### src/rtl/fwd_hazard_pkg.sv
// Shared types and constants for the EX-stage forwarding / load-use hazard unit.
// Optional build macro: FWD_HAZARD_STATS_EN (enables the stall/forward counters).
package fwd_hazard_pkg;

  localparam int unsigned REG_AW   = 5;
  localparam int unsigned ZERO_REG = 0;
  localparam int unsigned SEL_W    = 2;
  localparam int unsigned CNT_W    = 32;

  // Operand mux select encoding
  localparam logic [SEL_W-1:0] SEL_RF    = 2'b00;
  localparam logic [SEL_W-1:0] SEL_EXMEM = 2'b01;
  localparam logic [SEL_W-1:0] SEL_MEMWB = 2'b10;
  localparam logic [SEL_W-1:0] SEL_LINK  = 2'b11;

  typedef enum logic {
    ST_RUN   = 1'b0,
    ST_STALL = 1'b1
  } state_e;

  // Register-usage record carried down the shadow pipeline
  typedef struct packed {
    logic              valid;
    logic [REG_AW-1:0] rs;
    logic [REG_AW-1:0] rt;
    logic [REG_AW-1:0] dest;
    logic              reg_write;
    logic              mem_read;
    logic              is_link;
  } stage_info_t;

  // Priority select for one source register: MEM beats WB, $0 never forwards.
  // A load sitting in MEM with a match cannot occur after a stall; if it does, fall back to RF.
  function automatic logic [SEL_W-1:0] fwd_select(
    input logic [REG_AW-1:0] src,
    input logic              mem_wr,
    input logic [REG_AW-1:0] mem_dest,
    input logic              mem_load,
    input logic              mem_link,
    input logic              wb_wr,
    input logic [REG_AW-1:0] wb_dest
  );
    logic src_nz;
    logic mem_hit;
    logic wb_hit;
    logic [SEL_W-1:0] sel;
    src_nz  = (src != REG_AW'(ZERO_REG));
    mem_hit = mem_wr && (mem_dest == src) && src_nz;
    wb_hit  = wb_wr && (wb_dest == src) && src_nz;
    sel     = SEL_RF;
    if (mem_hit) begin
      if (mem_load) begin
        sel = SEL_RF;
      end else if (mem_link) begin
        sel = SEL_LINK;
      end else begin
        sel = SEL_EXMEM;
      end
    end else if (wb_hit) begin
      sel = SEL_MEMWB;
    end
    return sel;
  endfunction

endpackage

### src/rtl/hazard_stage_reg.sv
// One shadow pipeline stage of register-usage info; kill clears only the valid bit.
module hazard_stage_reg
  import fwd_hazard_pkg::*;
(
  input  logic        clk,
  input  logic        rst,
  input  logic        kill,
  input  stage_info_t d,
  output stage_info_t q
);

  stage_info_t stage_d;
  stage_info_t stage_q;

  // Next stage contents: pass through, turning a killed slot into a bubble
  always_comb begin
    stage_d = d;
    if (kill) begin
      stage_d.valid = 1'b0;
    end
  end

  // Stage register
  always_ff @(posedge clk or posedge rst) begin
    if (rst) begin
      stage_q <= '0;
    end else begin
      stage_q <= stage_d;
    end
  end

  assign q = stage_q;

endmodule

### src/rtl/fwd_hazard_unit.sv
// Forwarding and load-use hazard control for the 5-stage MIPS datapath.
// Drives the EX operand mux selects from a private EX/MEM/WB shadow pipeline and
// stalls IF/ID for one cycle on a load-use dependency.
// Optional build macro: FWD_HAZARD_STATS_EN adds stall and forwarding counters;
// without it both counter ports are constant zero.
module fwd_hazard_unit
  import fwd_hazard_pkg::*;
(
  input  logic              clk,
  input  logic              rst,
  input  logic              id_valid,
  input  logic [REG_AW-1:0] id_rs,
  input  logic [REG_AW-1:0] id_rt,
  input  logic [REG_AW-1:0] id_dest,
  input  logic              id_reg_write,
  input  logic              id_mem_read,
  input  logic              id_is_link,
  input  logic              flush,
  output logic [SEL_W-1:0]  fwd_a_sel,
  output logic [SEL_W-1:0]  fwd_b_sel,
  output logic              pc_write,
  output logic              if_id_write,
  output logic              ex_bubble,
  output logic [CNT_W-1:0]  stall_count,
  output logic [CNT_W-1:0]  fwd_count
);

  stage_info_t id_info;
  stage_info_t ex_info;
  stage_info_t mem_info;
  stage_info_t wb_info;

  state_e state_q;
  state_e state_d;

  logic hazard_c;
  logic stall_c;
  logic ex_kill_c;

  // Pack the ID-stage fields into a stage record
  always_comb begin
    id_info           = '0;
    id_info.valid     = id_valid;
    id_info.rs        = id_rs;
    id_info.rt        = id_rt;
    id_info.dest      = id_dest;
    id_info.reg_write = id_reg_write;
    id_info.mem_read  = id_mem_read;
    id_info.is_link   = id_is_link;
  end

  // Load in EX whose result is needed by the instruction in ID
  always_comb begin
    hazard_c = 1'b0;
    if ((state_q == ST_RUN) && ex_info.valid && ex_info.mem_read &&
        (ex_info.dest != REG_AW'(ZERO_REG)) && id_valid &&
        ((ex_info.dest == id_rs) || (ex_info.dest == id_rt))) begin
      hazard_c = 1'b1;
    end
  end

  // A flush overrides the hazard: no stall, the ID slot just becomes a bubble
  assign stall_c   = hazard_c && !flush;
  assign ex_kill_c = hazard_c || flush;

  // Shadow pipeline: ID -> EX -> MEM -> WB
  hazard_stage_reg u_ex_stage (
    .clk  (clk),
    .rst  (rst),
    .kill (ex_kill_c),
    .d    (id_info),
    .q    (ex_info)
  );

  hazard_stage_reg u_mem_stage (
    .clk  (clk),
    .rst  (rst),
    .kill (1'b0),
    .d    (ex_info),
    .q    (mem_info)
  );

  hazard_stage_reg u_wb_stage (
    .clk  (clk),
    .rst  (rst),
    .kill (1'b0),
    .d    (mem_info),
    .q    (wb_info)
  );

  // FSM state register
  always_ff @(posedge clk or posedge rst) begin
    if (rst) begin
      state_q <= ST_RUN;
    end else begin
      state_q <= state_d;
    end
  end

  // Next state and stall controls; STALL lasts exactly one cycle since the load has moved on
  always_comb begin
    state_d     = state_q;
    pc_write    = 1'b1;
    if_id_write = 1'b1;
    ex_bubble   = 1'b0;
    case (state_q)
      ST_RUN: begin
        if (stall_c) begin
          state_d = ST_STALL;
        end
      end
      ST_STALL: begin
        state_d = ST_RUN;
      end
      default: begin
        state_d = ST_RUN;
      end
    endcase
    if (!rst) begin
      if (stall_c) begin
        pc_write    = 1'b0;
        if_id_write = 1'b0;
        ex_bubble   = 1'b1;
      end else begin
        ex_bubble   = flush;
      end
    end
  end

  // Operand selects for the instruction currently in EX
  always_comb begin
    fwd_a_sel = SEL_RF;
    fwd_b_sel = SEL_RF;
    if (ex_info.valid) begin
      fwd_a_sel = fwd_select(ex_info.rs,
                             mem_info.valid && mem_info.reg_write, mem_info.dest,
                             mem_info.mem_read, mem_info.is_link,
                             wb_info.valid && wb_info.reg_write, wb_info.dest);
      fwd_b_sel = fwd_select(ex_info.rt,
                             mem_info.valid && mem_info.reg_write, mem_info.dest,
                             mem_info.mem_read, mem_info.is_link,
                             wb_info.valid && wb_info.reg_write, wb_info.dest);
    end
  end

  // WB only needs its write port; the remaining fields ride along for symmetry
  logic unused_wb_fields;
  assign unused_wb_fields = ^{wb_info.rs, wb_info.rt, wb_info.mem_read, wb_info.is_link};

`ifdef FWD_HAZARD_STATS_EN
  logic [CNT_W-1:0] stall_count_q;
  logic [CNT_W-1:0] stall_count_d;
  logic [CNT_W-1:0] fwd_count_q;
  logic [CNT_W-1:0] fwd_count_d;

  // Count stall entries and cycles with any forwarded operand; both wrap naturally
  always_comb begin
    stall_count_d = stall_count_q;
    fwd_count_d   = fwd_count_q;
    if ((state_q == ST_RUN) && (state_d == ST_STALL)) begin
      stall_count_d = stall_count_q + CNT_W'(1);
    end
    if ((fwd_a_sel != SEL_RF) || (fwd_b_sel != SEL_RF)) begin
      fwd_count_d = fwd_count_q + CNT_W'(1);
    end
  end

  // Counter registers
  always_ff @(posedge clk or posedge rst) begin
    if (rst) begin
      stall_count_q <= '0;
      fwd_count_q   <= '0;
    end else begin
      stall_count_q <= stall_count_d;
      fwd_count_q   <= fwd_count_d;
    end
  end

  assign stall_count = stall_count_q;
  assign fwd_count   = fwd_count_q;
`else
  assign stall_count = '0;
  assign fwd_count   = '0;
`endif

endmodule

### config.mk
export PLATFORM = asap7
export DESIGN_NAME = fwd_hazard_unit
export DESIGN_NICKNAME = d
export VERILOG_FILES = /design/src/rtl/fwd_hazard_pkg.sv /design/src/rtl/hazard_stage_reg.sv /design/src/rtl/fwd_hazard_unit.sv
export SDC_FILE = /design/constraint.sdc
export NUM_CORES = 1
export LEC_CHECK = 0
export BUFFER_PORTS_ARGS = -buffer_cell BUFx2_ASAP7_75t_R
export CAP_MARGIN = 25
export CORE_ASPECT_RATIO = 0.6
export CORE_UTILIZATION = 45
export CORNER = BC
export CTS_BUF_LIST = BUFx4_ASAP7_75t_R
export DETAILED_ROUTE_END_ITERATION = 8
export GPL_TIMING_DRIVEN = 0
export PLACE_DENSITY = 0.84
export SYNTH_ARGS = -nofsm -noshare
export SYNTH_HDL_FRONTEND = slang
export SYNTH_SLANG_ARGS = --single-unit
### constraint.sdc
# times in ps, capacitances in fF
create_clock -name clk -period 190 [get_ports clk]
set_input_delay 38 -clock clk [delete_from_list [all_inputs] [get_ports clk]]
set_output_delay 38 -clock clk [all_outputs]
set_load 5 [all_outputs]
---- After elaboration in Yosys (flattened, before gate mapping) ----
Index checks and enable logic that the tools add are counted.
word-level totals
  register bits ........................... 36
  output and inout port bits .............. 71
  word-level logic and storage cells ...... 61
operators by class
  equal/unequal tests ..................... 6
  muxes and demuxes ....................... 16
  bitwise logic cells ..................... 1
  reduce and logical (&&, ||, !) cells .... 22
operator list
  cell                 count
  $eq A5 B5 Y1         6
  $logic_and A1 B1 Y1  16
  $mux W2              8
  $reduce_bool A5 Y1   3
  $mux W1              7
  $logic_or A1 B1 Y1   2
  $pmux W1 S2          1
  $logic_not A1 Y1     1
  $not A1 Y1           1

---- Logic depth before layout (Yosys ltp) ----
Gate-level depths: netlist (run 1).
  depth in word-level cells ............... 10
  depth in mapped cells ................... 5
  gate-level depth less buffers ........... 5

---- Modules after synthesis ----
From an unflattened synthesis (run 1), not the netlist that was laid out.
unflattened totals
  cells, all modules ...................... 264
  area, all modules ....................... 38.404 µm²
by module, submodules not included
  module            instances  cells an instance  area each (µm²)  sequential area each (µm²)
  hazard_stage_reg  3          42                 8.325            7.203
  fwd_hazard_unit   1          138                13.428           0.379

---- Least setup slack after synthesis (run 1) ----
Ideal clock, no wire load.
  kind .................................... reg-to-output
  start point ............................. register u_ex_stage.stage_q, in the netlist u_ex_stage.q[5]
  end point ............................... output pc_write
  data arrival time ....................... 184.9 ps
  setup slack ............................. -32.9 ps
  stages on the path, launching flop included .. 6
  buffers on the path ..................... 1
  path through ............................ DFFASRHQNx1 XNOR2x2 OR5x1 AO21x2 OR3x2 BUFx2
on the way
  longest elaborated chain between the ends .. 8
  elaborated cells between the ends (all ways) .. 11
  those cells by class .................... eq/ne: 2; mux: 3; reduce/logical: 6
RTL lines
  element                    RTL line                RTL
  from (decl)                hazard_stage_reg.sv:13  stage_info_t stage_q;
  from (signal assigned)     hazard_stage_reg.sv:28  stage_q <= stage_d;
  $reduce_bool A5 Y1         fwd_hazard_unit.sv:56   (ex_info.dest != REG_AW'(ZERO_REG)) && id_valid &&
  $logic_and A1 B1 Y1        fwd_hazard_unit.sv:55   if ((state_q == ST_RUN) && ex_info.valid && ex_info.mem_read &&
  $logic_and A1 B1 Y1        fwd_hazard_unit.sv:56
  $logic_and A1 B1 Y1 (*)    fwd_hazard_unit.sv:56
  $mux W1 (*)                fwd_hazard_unit.sv:55
  $logic_and A1 B1 Y1 (*)    fwd_hazard_unit.sv:63   assign stall_c = hazard_c && !flush;
  $mux W1 (*) (2 in series)  -
  to (decl)                  fwd_hazard_unit.sv:21   output logic pc_write,
Mark *: on every way between the ends. The rest lies on a longest branch, timed or not.

---- Final worst setup path (run 1) ----
  start point ............................. register u_ex_stage.stage_q, in the netlist u_ex_stage.q[4]
  end point ............................... output pc_write
on the way
  longest elaborated chain between the ends .. 8
  elaborated cells between the ends (all ways) .. 11
  those cells by class .................... eq/ne: 2; mux: 3; reduce/logical: 6
RTL lines
  element                  RTL line                RTL
  $reduce_bool A5 Y1       fwd_hazard_unit.sv:56
  $logic_and A1 B1 Y1      fwd_hazard_unit.sv:55
  $logic_and A1 B1 Y1      fwd_hazard_unit.sv:56
  $logic_and A1 B1 Y1 (*)  fwd_hazard_unit.sv:56
  $mux W1 (*)              fwd_hazard_unit.sv:55
  $logic_and A1 B1 Y1 (*)  fwd_hazard_unit.sv:63
  $mux W1 (*)              fwd_hazard_unit.sv:120  if (stall_c) begin
  $mux W1 (*)              fwd_hazard_unit.sv:119  if (!rst) begin
Marks and branches as above.

==> metrics.txt, run 1 <==
run status=complete, but fails checks; violations in the final reports=setup timing; netlist area before placement=~27 sq um; number of DRC markers after the initial detailed-route iteration=27; DRC violation count after routing=0; share of the core filled with cells=0.642; vertical extent of the die=8.02 microns; critical path's most frequent cell=BUFx6f_ASAP7_75t_R; Yosys warnings=1; Avg Vias per Cell=4.74; final clock period utilization by the worst path=1.40; Slew headroom=0.646; critical path arrival=229 ps; CTS root buffer=BUFx4_ASAP7_75t_R; commonest non-fill, non-tap cell in the layout=BUFx2_ASAP7_75t_R; clock period minus final worst setup slack=267 ps; M2 wire length=158 microns; number of maximum-capacitance constraint violations=0; kind of cell adding the most delay to the critical path=simple AND/OR/NAND/NOR gates; global router's overall resource usage=0.0652; number of max-slew violations in the final report=0; unrepaired setup endpoints after global routing=true; total stage count of the critical path=6; peak supply drop=5.78 mV; Leak Pwr=around 0.02 uW; number of global-route vias before repair=1839; total of flip-flops plus latches after synthesis=36; multi-input gate area in the final layout=7.77 sq um; post-detail-place hpwl=between 400 and 500 microns; Die W=12.0 microns; Critical Path Fanout Max=4; cells after synthesis=186; number of nets in the layout=367; total power draw=587 uW; Initial Util=0.459; R2R cell count=6; antenna diode count=0; clock sink count=36; count of fill cells added during filler insertion=307; number of distinct library cells after synthesis=20; total setup violations reported at the end of the flow=7; Critical Path, Cell by Cell=XNOR2x2 > OR5x1 > AO21x2 > OR3x2 > BUFx6f > BUFx6f; drt wl/cell=1.29 microns; critical path data required time=152 ps; type of the worst setup path=flop to output pin; total core area=59.3 sq um; I/O pin cnt=93; global-route wire length before repair=808 microns; area grow syn2layout=39.8%; count of antenna-violating nets left after detailed routing=0; Bufs on Longest Clock Path=2; Register Area=13.6 sq um; number of rows created at floorplan=22; routed wire length on M3=241 microns; count of buffer and inverter cells on the critical path=2; CTS buffer count=5; fraction of final layout cells with drive strength greater than 1=0.465; pin count of the biggest net entering global routing=37; GP Congestion=0.548; Hold Crit Depth=2; delay of the slowest cell on the worst path=53 ps; post-detailed-placement cell area=34.9 sq um; kind of end point of the critical path=output pin; class of the tightest hold or removal check=input pin to flop; master of the slowest instance on the critical path=DFFASRHQNx1_ASAP7_75t_R; via count=roughly 1800; synthesized area per cell=0.146 sq um; number of iterations in the first detailed-routing pass=2; final standard cell area without fillers=38.1 sq um; CTS tree=done; slack of the critical path=-76.5 ps; Die ar.=96.6 sq um; Setup Skew=2.41 ps; slew at the pin closest to its max-slew limit=113 ps; H-tree lvl count=2; count of input and output buffers=28; power density over the cells=15400 nW/um^2; Final Hold Violating Endpoints=0; Clock transition at path regs=16 ps; fmax=3750 MHz; worst skew pair latency=41 ps; top library cells by usage in the layout, fill and taps aside=BUFx2_ASAP7_75t_R, TIELOx1_ASAP7_75t_R, DFFASRHQNx1_ASAP7_75t_R, TIEHIx1_ASAP7_75t_R, INVx1_ASAP7_75t_R; Seq/Total Area, Yosys=0.501; element type at the critical path start=flop; overflow left after global routing=0; detailed-route wire length=503 microns; M4 WL post-DR=54 microns
==> through the flow <==
step	instances	hold WS (ps)	setup TNS (ps)	setup slack, ps
2_1_floorplan	284	28.0	-37.2	-26.5
3_3_place_gp	356	31.0	-139	-39.4
3_5_place_dp	356	31.1	-149	-41.4
4_1_cts	388	4.67	-464	-78.4
5_1_grt	390	3.71	-486	-81.6
6_report	390	5.28	-452	-76.5
==> cells in the mapped netlist <==
cell / count / area (sq um)
XOR2x2_ASAP7_75t_R: 7 / 1.12
AND2x2_ASAP7_75t_R: 2 / 0.175
DFFASRHQNx1_ASAP7_75t_R: 36 / 13.6
AOI21x1_ASAP7_75t_R: 3 / 0.350
OR5x1_ASAP7_75t_R: 4 / 0.467
AND5x1_ASAP7_75t_R: 3 / 0.350
AND4x1_ASAP7_75t_R: 4 / 0.408
NOR2x1_ASAP7_75t_R: 2 / 0.175
AO21x2_ASAP7_75t_R: 1 / 0.102
TIELOx1_ASAP7_75t_R: 1 / 0.0437
INVx1_ASAP7_75t_R: 24 / 1.05
BUFx2_ASAP7_75t_R: 65 / 4.74
AO221x1_ASAP7_75t_R: 1 / 0.146
OA222x2_ASAP7_75t_R: 1 / 0.175
NAND2x1_ASAP7_75t_R: 4 / 0.350
OR4x1_ASAP7_75t_R: 3 / 0.306
TIEHIx1_ASAP7_75t_R: 1 / 0.0437
AND3x1_ASAP7_75t_R: 3 / 0.262
XNOR2x2_ASAP7_75t_R: 20 / 3.21
OR3x2_ASAP7_75t_R: 1 / 0.102
==> metal layers <==
metal	GRT usage	up-vias	part of all wire
M5	0.0405	0	0.095
M1	-	734	-
M6	0	0	0
M4	0.0321	72	0.11
M7	0	-	0
M2	0.119	885	0.31
M3	0.130	156	0.48
==> final timing paths <==
kind	startpoint	endpoint	slack [ps]
worst min register to register	u_ex_stage.q[2]	u_mem_stage.q[2]	29
worst max-delay path	u_ex_stage.q[4]	pc_write	-77
min in group asynchronous	rst	u_ex_stage.q[4]	24
max in group asynchronous	rst	u_wb_stage.q[5]	106
worst min-delay path	flush	state_q	5
worst max register to register	u_ex_stage.q[5]	state_q	8
==> logic make-up after synthesis <==
group | count (synthesis) | synth area share
AND/OR/NAND/NOR | 26 | 0.0953
flip-flops | 36 | 0.501
XOR/XNOR | 27 | 0.159
other | 2 | 0.00321
AO/OA/AOI/OAI | 6 | 0.0284
buffers and inverters | 89 | 0.213
==> layout make-up <==
class                           instances  area share
Clock buffer                            5      0.0134
Timing Repair Buffer                   54       0.116
Clock inverter                          3     0.00498
Tie cell                              100       0.115
Sequential cell                        36       0.358
Inverter                               24      0.0276
Tap cell                               44      0.0337
Buffer                                 65       0.126
Multi-Input combinational cell         59       0.204
==> report_power, final <==
part / internal [uW] / leakage (uW) / switching, uW
clock network: 69.2 / 0.000495 / 97.3
logic: 78.9 / 0.0152 / 92.0
registers: 234 / 0.00424 / 15.4
==> flip-flops by register name, summed over array words and instances (netlist names) <==
name           count
u_ex_stage.q      19
state_q            1
u_wb_stage.q       7
u_mem_stage.q      9
==> timing repair <==
action                                 4_1_cts  5_1_grt
setup endpoints to repair                    7        9
endpoints found under the hold margin       18        0
hold buffers                                18        0
setup buffers                                6        2
pin swaps                                    9        9
gates resized for setup                     13        0
(Power assumes the default switching activity.)
==> inputs of run 2 (changes only) <==
- CORE_UTILIZATION: 45 -> 50
- PLACE_DENSITY: 0.84 -> 0.88
- clock period: 190 -> 265 ps (I/O delays scaled with it)
==> run 2 against run 1 <==
Critical path depth unchanged. Register-to-register slack better by 88 ps. Utilization up 7.0 points. Clock skew down 0.49 ps. Power down 29%. Critical endpoint unchanged. The flow still finishes with violations (setup timing). Wire length down 3.8%. First-iteration DRC count up 3.7%. Combinational power down 32%. Largest cell class unchanged. Worst hold slack better by 3.8 ps. Sequential share of layout area up 1.7 points. Sequential power down 28%. Largest power group unchanged.
==> metrics.txt, run 2 (synthesis gave the netlist of run 1 again) <==
GP Congestion=0.540 (was 0.548); Initial Util=0.533 (was 0.459); drt wl/cell=1.32 microns (was 1.29 microns); fraction of final layout cells with drive strength greater than 1=0.426 (was 0.465); Die ar.=88.9 sq um (was 96.6 sq um); Leak Pwr=0.0186 uW (was 0.0199 uW); Bufs on Longest Clock Path=2 (unchanged); number of nets in the layout=347 (was 367); global-route wire length before repair=754 microns (was 808 microns); final clock period utilization by the worst path=1.05; Setup Skew=1.91 ps (was 2.41 ps); multi-input gate area in the final layout=7.70 sq um (was 7.77 sq um); number of maximum-capacitance constraint violations=0 (unchanged); critical path arrival=225 ps (was 229 ps); CTS buffer count=5 (unchanged); Register Area=13.6 sq um (unchanged); overflow left after global routing=0 (unchanged); slew at the pin closest to its max-slew limit=93.6 ps (was 113 ps); violations in the final reports=setup timing (unchanged); clock period minus final worst setup slack=between 200 and 300 ps; number of DRC markers after the initial detailed-route iteration=28 (was 27); count of antenna-violating nets left after detailed routing=0 (unchanged); global router's overall resource usage=0.0684 (was 0.0652); min-delay src=id_mem_read (was flush); Avg Vias per Cell=4.78 (was 4.74); Final Hold Violating Endpoints=0 (unchanged); number of global-route vias before repair=1759 (was 1839); kind of end point of the critical path=output pin (unchanged); peak supply drop=4.21 mV (was 5.78 mV); vertical extent of the die=7.72 microns (was 8.02 microns); Critical Path Start=u_ex_stage.q[5] (was u_ex_stage.q[4]); power density over the cells=11500 nW/um^2 (was 15400 nW/um^2); count of input and output buffers=28 (unchanged); CTS root buffer=BUFx4_ASAP7_75t_R (unchanged); worst skew pair latency=41 ps (about the same); via count=1748 (was 1847); share of the core filled with cells=0.711 (was 0.642); number of buffers inserted for hold repair after clock tree synthesis=0 (was 18); I/O pin cnt=93 (unchanged); area grow syn2layout=33.4% (was 39.8%); clock sink count=36 (unchanged); commonest non-fill, non-tap cell in the layout=BUFx2_ASAP7_75t_R (unchanged); Clock transition at path regs=17 ps (was 16 ps); antenna diode count=0 (unchanged); top library cells by usage in the layout, fill and taps aside=BUFx2_ASAP7_75t_R, TIELOx1_ASAP7_75t_R, DFFASRHQNx1_ASAP7_75t_R, TIEHIx1_ASAP7_75t_R, INVx1_ASAP7_75t_R (unchanged); unrepaired setup endpoints after global routing=true (unchanged); number of rows created at floorplan=20 (was 22); critical path data required time=212 ps (was 152 ps); DRC violation count after routing=0 (unchanged); number of max-slew violations in the final report=0 (unchanged); post-detail-place hpwl=425 microns (was 419 microns); CTS tree=done (unchanged); element type at the critical path start=flop (unchanged); total core area=51.0 sq um (was 59.3 sq um); Slew headroom=0.707 (was 0.646); class of the tightest hold or removal check=input pin to flop (unchanged); detailed-route wire length=484 microns (was 503 microns); fmax=3590 MHz; pin count of the biggest net entering global routing=37 (unchanged); type of the worst setup path=flop to output pin (unchanged); slack of the critical path=-13.4 ps (was -76.5 ps); H-tree lvl count=2 (unchanged); Critical Path Fanout Max=4 (unchanged); run status=complete, but fails checks (unchanged); total setup violations reported at the end of the flow=4 (was 7); worst slack on hold paths=9.11 ps (was 5.28 ps); Die W=11.5 microns (was 12.0 microns); number of flip-flops under the largest register name=19 (unchanged); startpoint of the worst register-to-register path=u_ex_stage.q[5] (unchanged); number of iterations in the first detailed-routing pass=4 (was 2); count of fill cells added during filler insertion=289 (was 307)
## run 2: stage by stage
stage | cells | TNS, ps | cell area (sq um) | setup WS (ps) | total power, uW
after global routing | 366 | -54.2 | 36.3 | -19.1 | 429
after detailed placement | 352 | 0 | 34.7 | 7.72 | 294
final | 366 | -29.2 | 36.3 | -13.4 | 417
after global placement | 352 | 0 | 34.7 | 7.64 | 293
after floorplan | 284 | 0 | 31.5 | 27.0 | 280
after CTS | 362 | -29.5 | 35.8 | -13.4 | 414
## run 2: critical path, stage by stage, from the launching register on
cell and delay [ps]:
DFFASRHQNx1_ASAP7_75t_R 52, XNOR2x2_ASAP7_75t_R 28, OR5x1_ASAP7_75t_R 33, AO21x2_ASAP7_75t_R 19, OR3x2_ASAP7_75t_R 24, BUFx3_ASAP7_75t_R 14
BUFx6f_ASAP7_75t_R 13
## run 2: repair_timing
action | 4_1_cts | 5_1_grt
pin swaps | 10 | 6
endpoints found under the setup margin | 4 | 7
gates resized for setup | 7 | 2
gates cloned | 0 | 0
setup buffers | 2 | 3
## run 2: cell type report
type,instances,area share
sequential,36,0.376
multi-input combinational,59,0.212
buffer,65,0.131
tie,100,0.120
timing repair buffer,34,0.0795
tap,40,0.0321
inverter,24,0.0289
clock buffer,5,0.0141
clock inverter,3,0.00602
## run 2: power by group
group | switching (uW) | internal [uW]
clock | 71.0 | 50.7
sequential | 11.0 | 168
combinational | 64.2 | 51.7
## run 2: final timing paths
path,to,cells after the start,slack (ps)
min,u_ex_stage.q[1],1,9
max reg2reg,state_q,5,96
max in group asynchronous,u_wb_stage.q[3],3,174
min in group asynchronous,u_ex_stage.q[4],2,33
min reg2reg,u_mem_stage.q[0],1,31
max,pc_write,6,-13
## run 2: per-layer routing
layer | vias to the layer above | part of all wire | global-route usage | wire length, microns
M5 | 0 | 0.099 | 0.0425 | 48
M4 | 73 | 0.11 | 0.0365 | 54
M1 | 694 | - | - | -
M6 | 0 | 0 | 0 | 0
M3 | 135 | 0.47 | 0.135 | 227
M2 | 846 | 0.32 | 0.127 | 153
M7 | - | 0 | 0 | 0
==> inputs of run 3 (changes only) <==
- SETUP_SLACK_MARGIN: not set -> 20.0
==> run 3 against run 2 <==
The run still ends with setup timing unresolved. Cell count is the same. First-iteration DRC count fell by 21%. Design area did not move. Sequential power hardly changed. Wire length grew 0.21%. Critical path depth unchanged. Non-clock buffer count is the same. Critical path type unchanged. Largest cell class unchanged.
==> metrics.txt, run 3 (synthesis gave the netlist of run 1 again) <==
unrepaired setup endpoints after global routing=true (unchanged); violations in the final reports=setup timing (unchanged); delay of the slowest cell on the worst path=53 ps (was 52 ps); Hold Crit Depth=1 (unchanged); terminus of the critical flop-to-flop path=state_q (unchanged); fraction of final layout cells with drive strength greater than 1=0.426 (unchanged); CTS tree=done (unchanged); class of the tightest hold or removal check=input pin to flop (unchanged); GP Congestion=0.540 (unchanged); run status=complete, but fails checks (unchanged); global-route wire length before repair=754 microns (unchanged); number of rows created at floorplan=20 (unchanged); Bufs on Longest Clock Path=2 (unchanged); Critical Path, Cell by Cell=XNOR2x2 > OR5x1 > AO21x2 > OR3x2 > BUFx3 > BUFx6f (unchanged); critical path data required time=212 ps (about the same); Total Negative Setup Slacks=-29.4 ps (was -29.2 ps); via count=1758 (was 1748); kind of end point of the critical path=output pin (unchanged); Initial Util=0.533 (unchanged); detailed-route wire length=485 microns (was 484 microns); commonest non-fill, non-tap cell in the layout=BUFx2_ASAP7_75t_R (unchanged); number of DRC markers after the initial detailed-route iteration=22 (was 28); critical path arrival=225 ps (about the same); reg-to-reg slack, setup=96 ps (about the same); total setup violations reported at the end of the flow=4 (unchanged); count of input and output buffers=28 (unchanged); antenna diode count=0 (unchanged); CTS root buffer=BUFx4_ASAP7_75t_R (unchanged); number of max-slew violations in the final report=0 (unchanged); I/O pin cnt=93 (unchanged); number of iterations in the first detailed-routing pass=4 (unchanged); vertical extent of the die=7.72 microns (unchanged); number of nets in the layout=347 (unchanged); share of the core filled with cells=0.711 (unchanged); element type at the critical path start=flop (unchanged); min-delay src=id_is_link (was id_mem_read); number of maximum-capacitance constraint violations=0 (unchanged); overflow left after global routing=0 (unchanged); H-tree lvl count=2 (unchanged); pin count of the biggest net entering global routing=37 (unchanged); Clock transition at path regs=17 ps (about the same); startpoint of the worst register-to-register path=u_ex_stage.q[5] (unchanged); count of antenna-violating nets left after detailed routing=0 (unchanged); clock sink count=36 (unchanged); DRC violation count after routing=0 (unchanged); Critical Path Fanout Max=4 (unchanged); number of global-route vias before repair=1761 (was 1759); type of the worst setup path=flop to output pin (unchanged); number of flip-flops under the largest register name=19 (unchanged); slew at the pin closest to its max-slew limit=95.6 ps (was 93.6 ps); total core area=51.0 sq um (unchanged); Final Hold Violating Endpoints=0 (unchanged); area grow syn2layout=33.4% (unchanged); top library cells by usage in the layout, fill and taps aside=BUFx2_ASAP7_75t_R, TIELOx1_ASAP7_75t_R, DFFASRHQNx1_ASAP7_75t_R, TIEHIx1_ASAP7_75t_R, INVx1_ASAP7_75t_R (unchanged); Slew headroom=0.701 (was 0.707); drt wl/cell=1.33 microns (was 1.32 microns); Setup Skew=1.87 ps (was 1.91 ps); post-detail-place hpwl=425 microns (unchanged); number of buffers inserted for hold repair after clock tree synthesis=0 (unchanged); CTS buffer count=5 (unchanged); worst skew pair latency=41 ps (about the same); peak supply drop=4.22 mV (was 4.21 mV); R2R cell count=5 (unchanged); slack of the critical path=-13.5 ps (was -13.4 ps); final clock period utilization by the worst path=1.05 (about the same); power density over the cells=11500 nW/um^2 (about the same); Avg Vias per Cell=4.80 (was 4.78); master of the slowest instance on the critical path=DFFASRHQNx1_ASAP7_75t_R (unchanged); dpl ws=7.72 ps (unchanged); Leak Pwr=0.0186 uW (unchanged); global router's overall resource usage=0.0684 (unchanged); sink of the worst hold path=u_ex_stage.q[0] (was u_ex_stage.q[1]); Die W=11.5 microns (unchanged); clock period minus final worst setup slack=278 ps (about the same); fmax=3590 MHz (about the same); Die ar.=88.9 sq um (unchanged)
==> run 3: cell counts in the layout (fill, tap and decap cells not counted) <==
No cell type changed its count.
==> run 3: what timing repair did <==
| item | CTS | global route |
|---|---|---|
| pin swaps | 10 | 6 |
| cloned | 0 | 0 |
| gates resized for setup | 9 | 0 |
| setup endpoints to repair | 7 | 7 |
| setup buffers | 2 | 3 |
| hold endpoints to repair | 0 | 0 |
==> run 3: worst max-delay path by stage <==
stage	from	endpoint	cells after the start	slack, ps
floorplan	id_rt[2]	pc_write	5	27
global placement	id_rt[2]	pc_write	7	8
detailed placement	id_rt[2]	pc_write	7	8
CTS	u_ex_stage.q[6]	pc_write	6	-13
global route	u_ex_stage.q[6]	pc_write	6	-19
finish	u_ex_stage.q[5]	pc_write	6	-13
==> run 3: area by class of cell <==
class / count / area, sq um
Buffer: 65 / 4.75
Tap cell: 40 / 1.17
Tie cell: 100 / 4.37
Fill cell: 289 / 14.7
Inverter: 24 / 1.05
Timing Repair Buffer: 34 / 2.89
Multi-Input combinational cell: 59 / 7.70
Clock inverter: 3 / 0.219
Clock buffer: 5 / 0.510
Sequential cell: 36 / 13.6
==> run 3: per-stage QoR <==
| step | hold slack, ps | area, sq um | cells | power (uW) |
|---|---|---|---|---|
| 6_report | 9.01 | 36.3 | 366 | 417 |
| 5_1_grt | 6.70 | 36.3 | 366 | 429 |
| 4_1_cts | 8.43 | 35.8 | 362 | 414 |
| 3_5_place_dp | 31.6 | 34.7 | 352 | 294 |
| 3_3_place_gp | 31.0 | 34.7 | 352 | 293 |
| 2_1_floorplan | 30.8 | 31.5 | 284 | 280 |
==> run 3: where the power goes <==
part	internal [uW]	leakage, uW	switching [uW]
combinational	51.7	0.0138	64.2
sequential	168	0.00424	11.0
clock	50.7	0.000527	71.3
total	270	0.0186	146
==> run 3: worst max-delay path, delay by kind of cell (launching register included) <==
family / cells / cell delay, ps
simple gates: 2 / 56
xor+xnor: 1 / 28
buf+inv: 2 / 27
compound gates: 1 / 19
flops: 1 / 53
==> run 3: metal layers <==
metal / up-vias / track usage / wire length, microns
M7: - / 0 / 0
M6: 0 / 0 / 0
M4: 73 / 0.0365 / 55
M2: 858 / 0.127 / 153
M5: 0 / 0.0425 / 48
M3: 133 / 0.135 / 227
M1: 694 / - / -
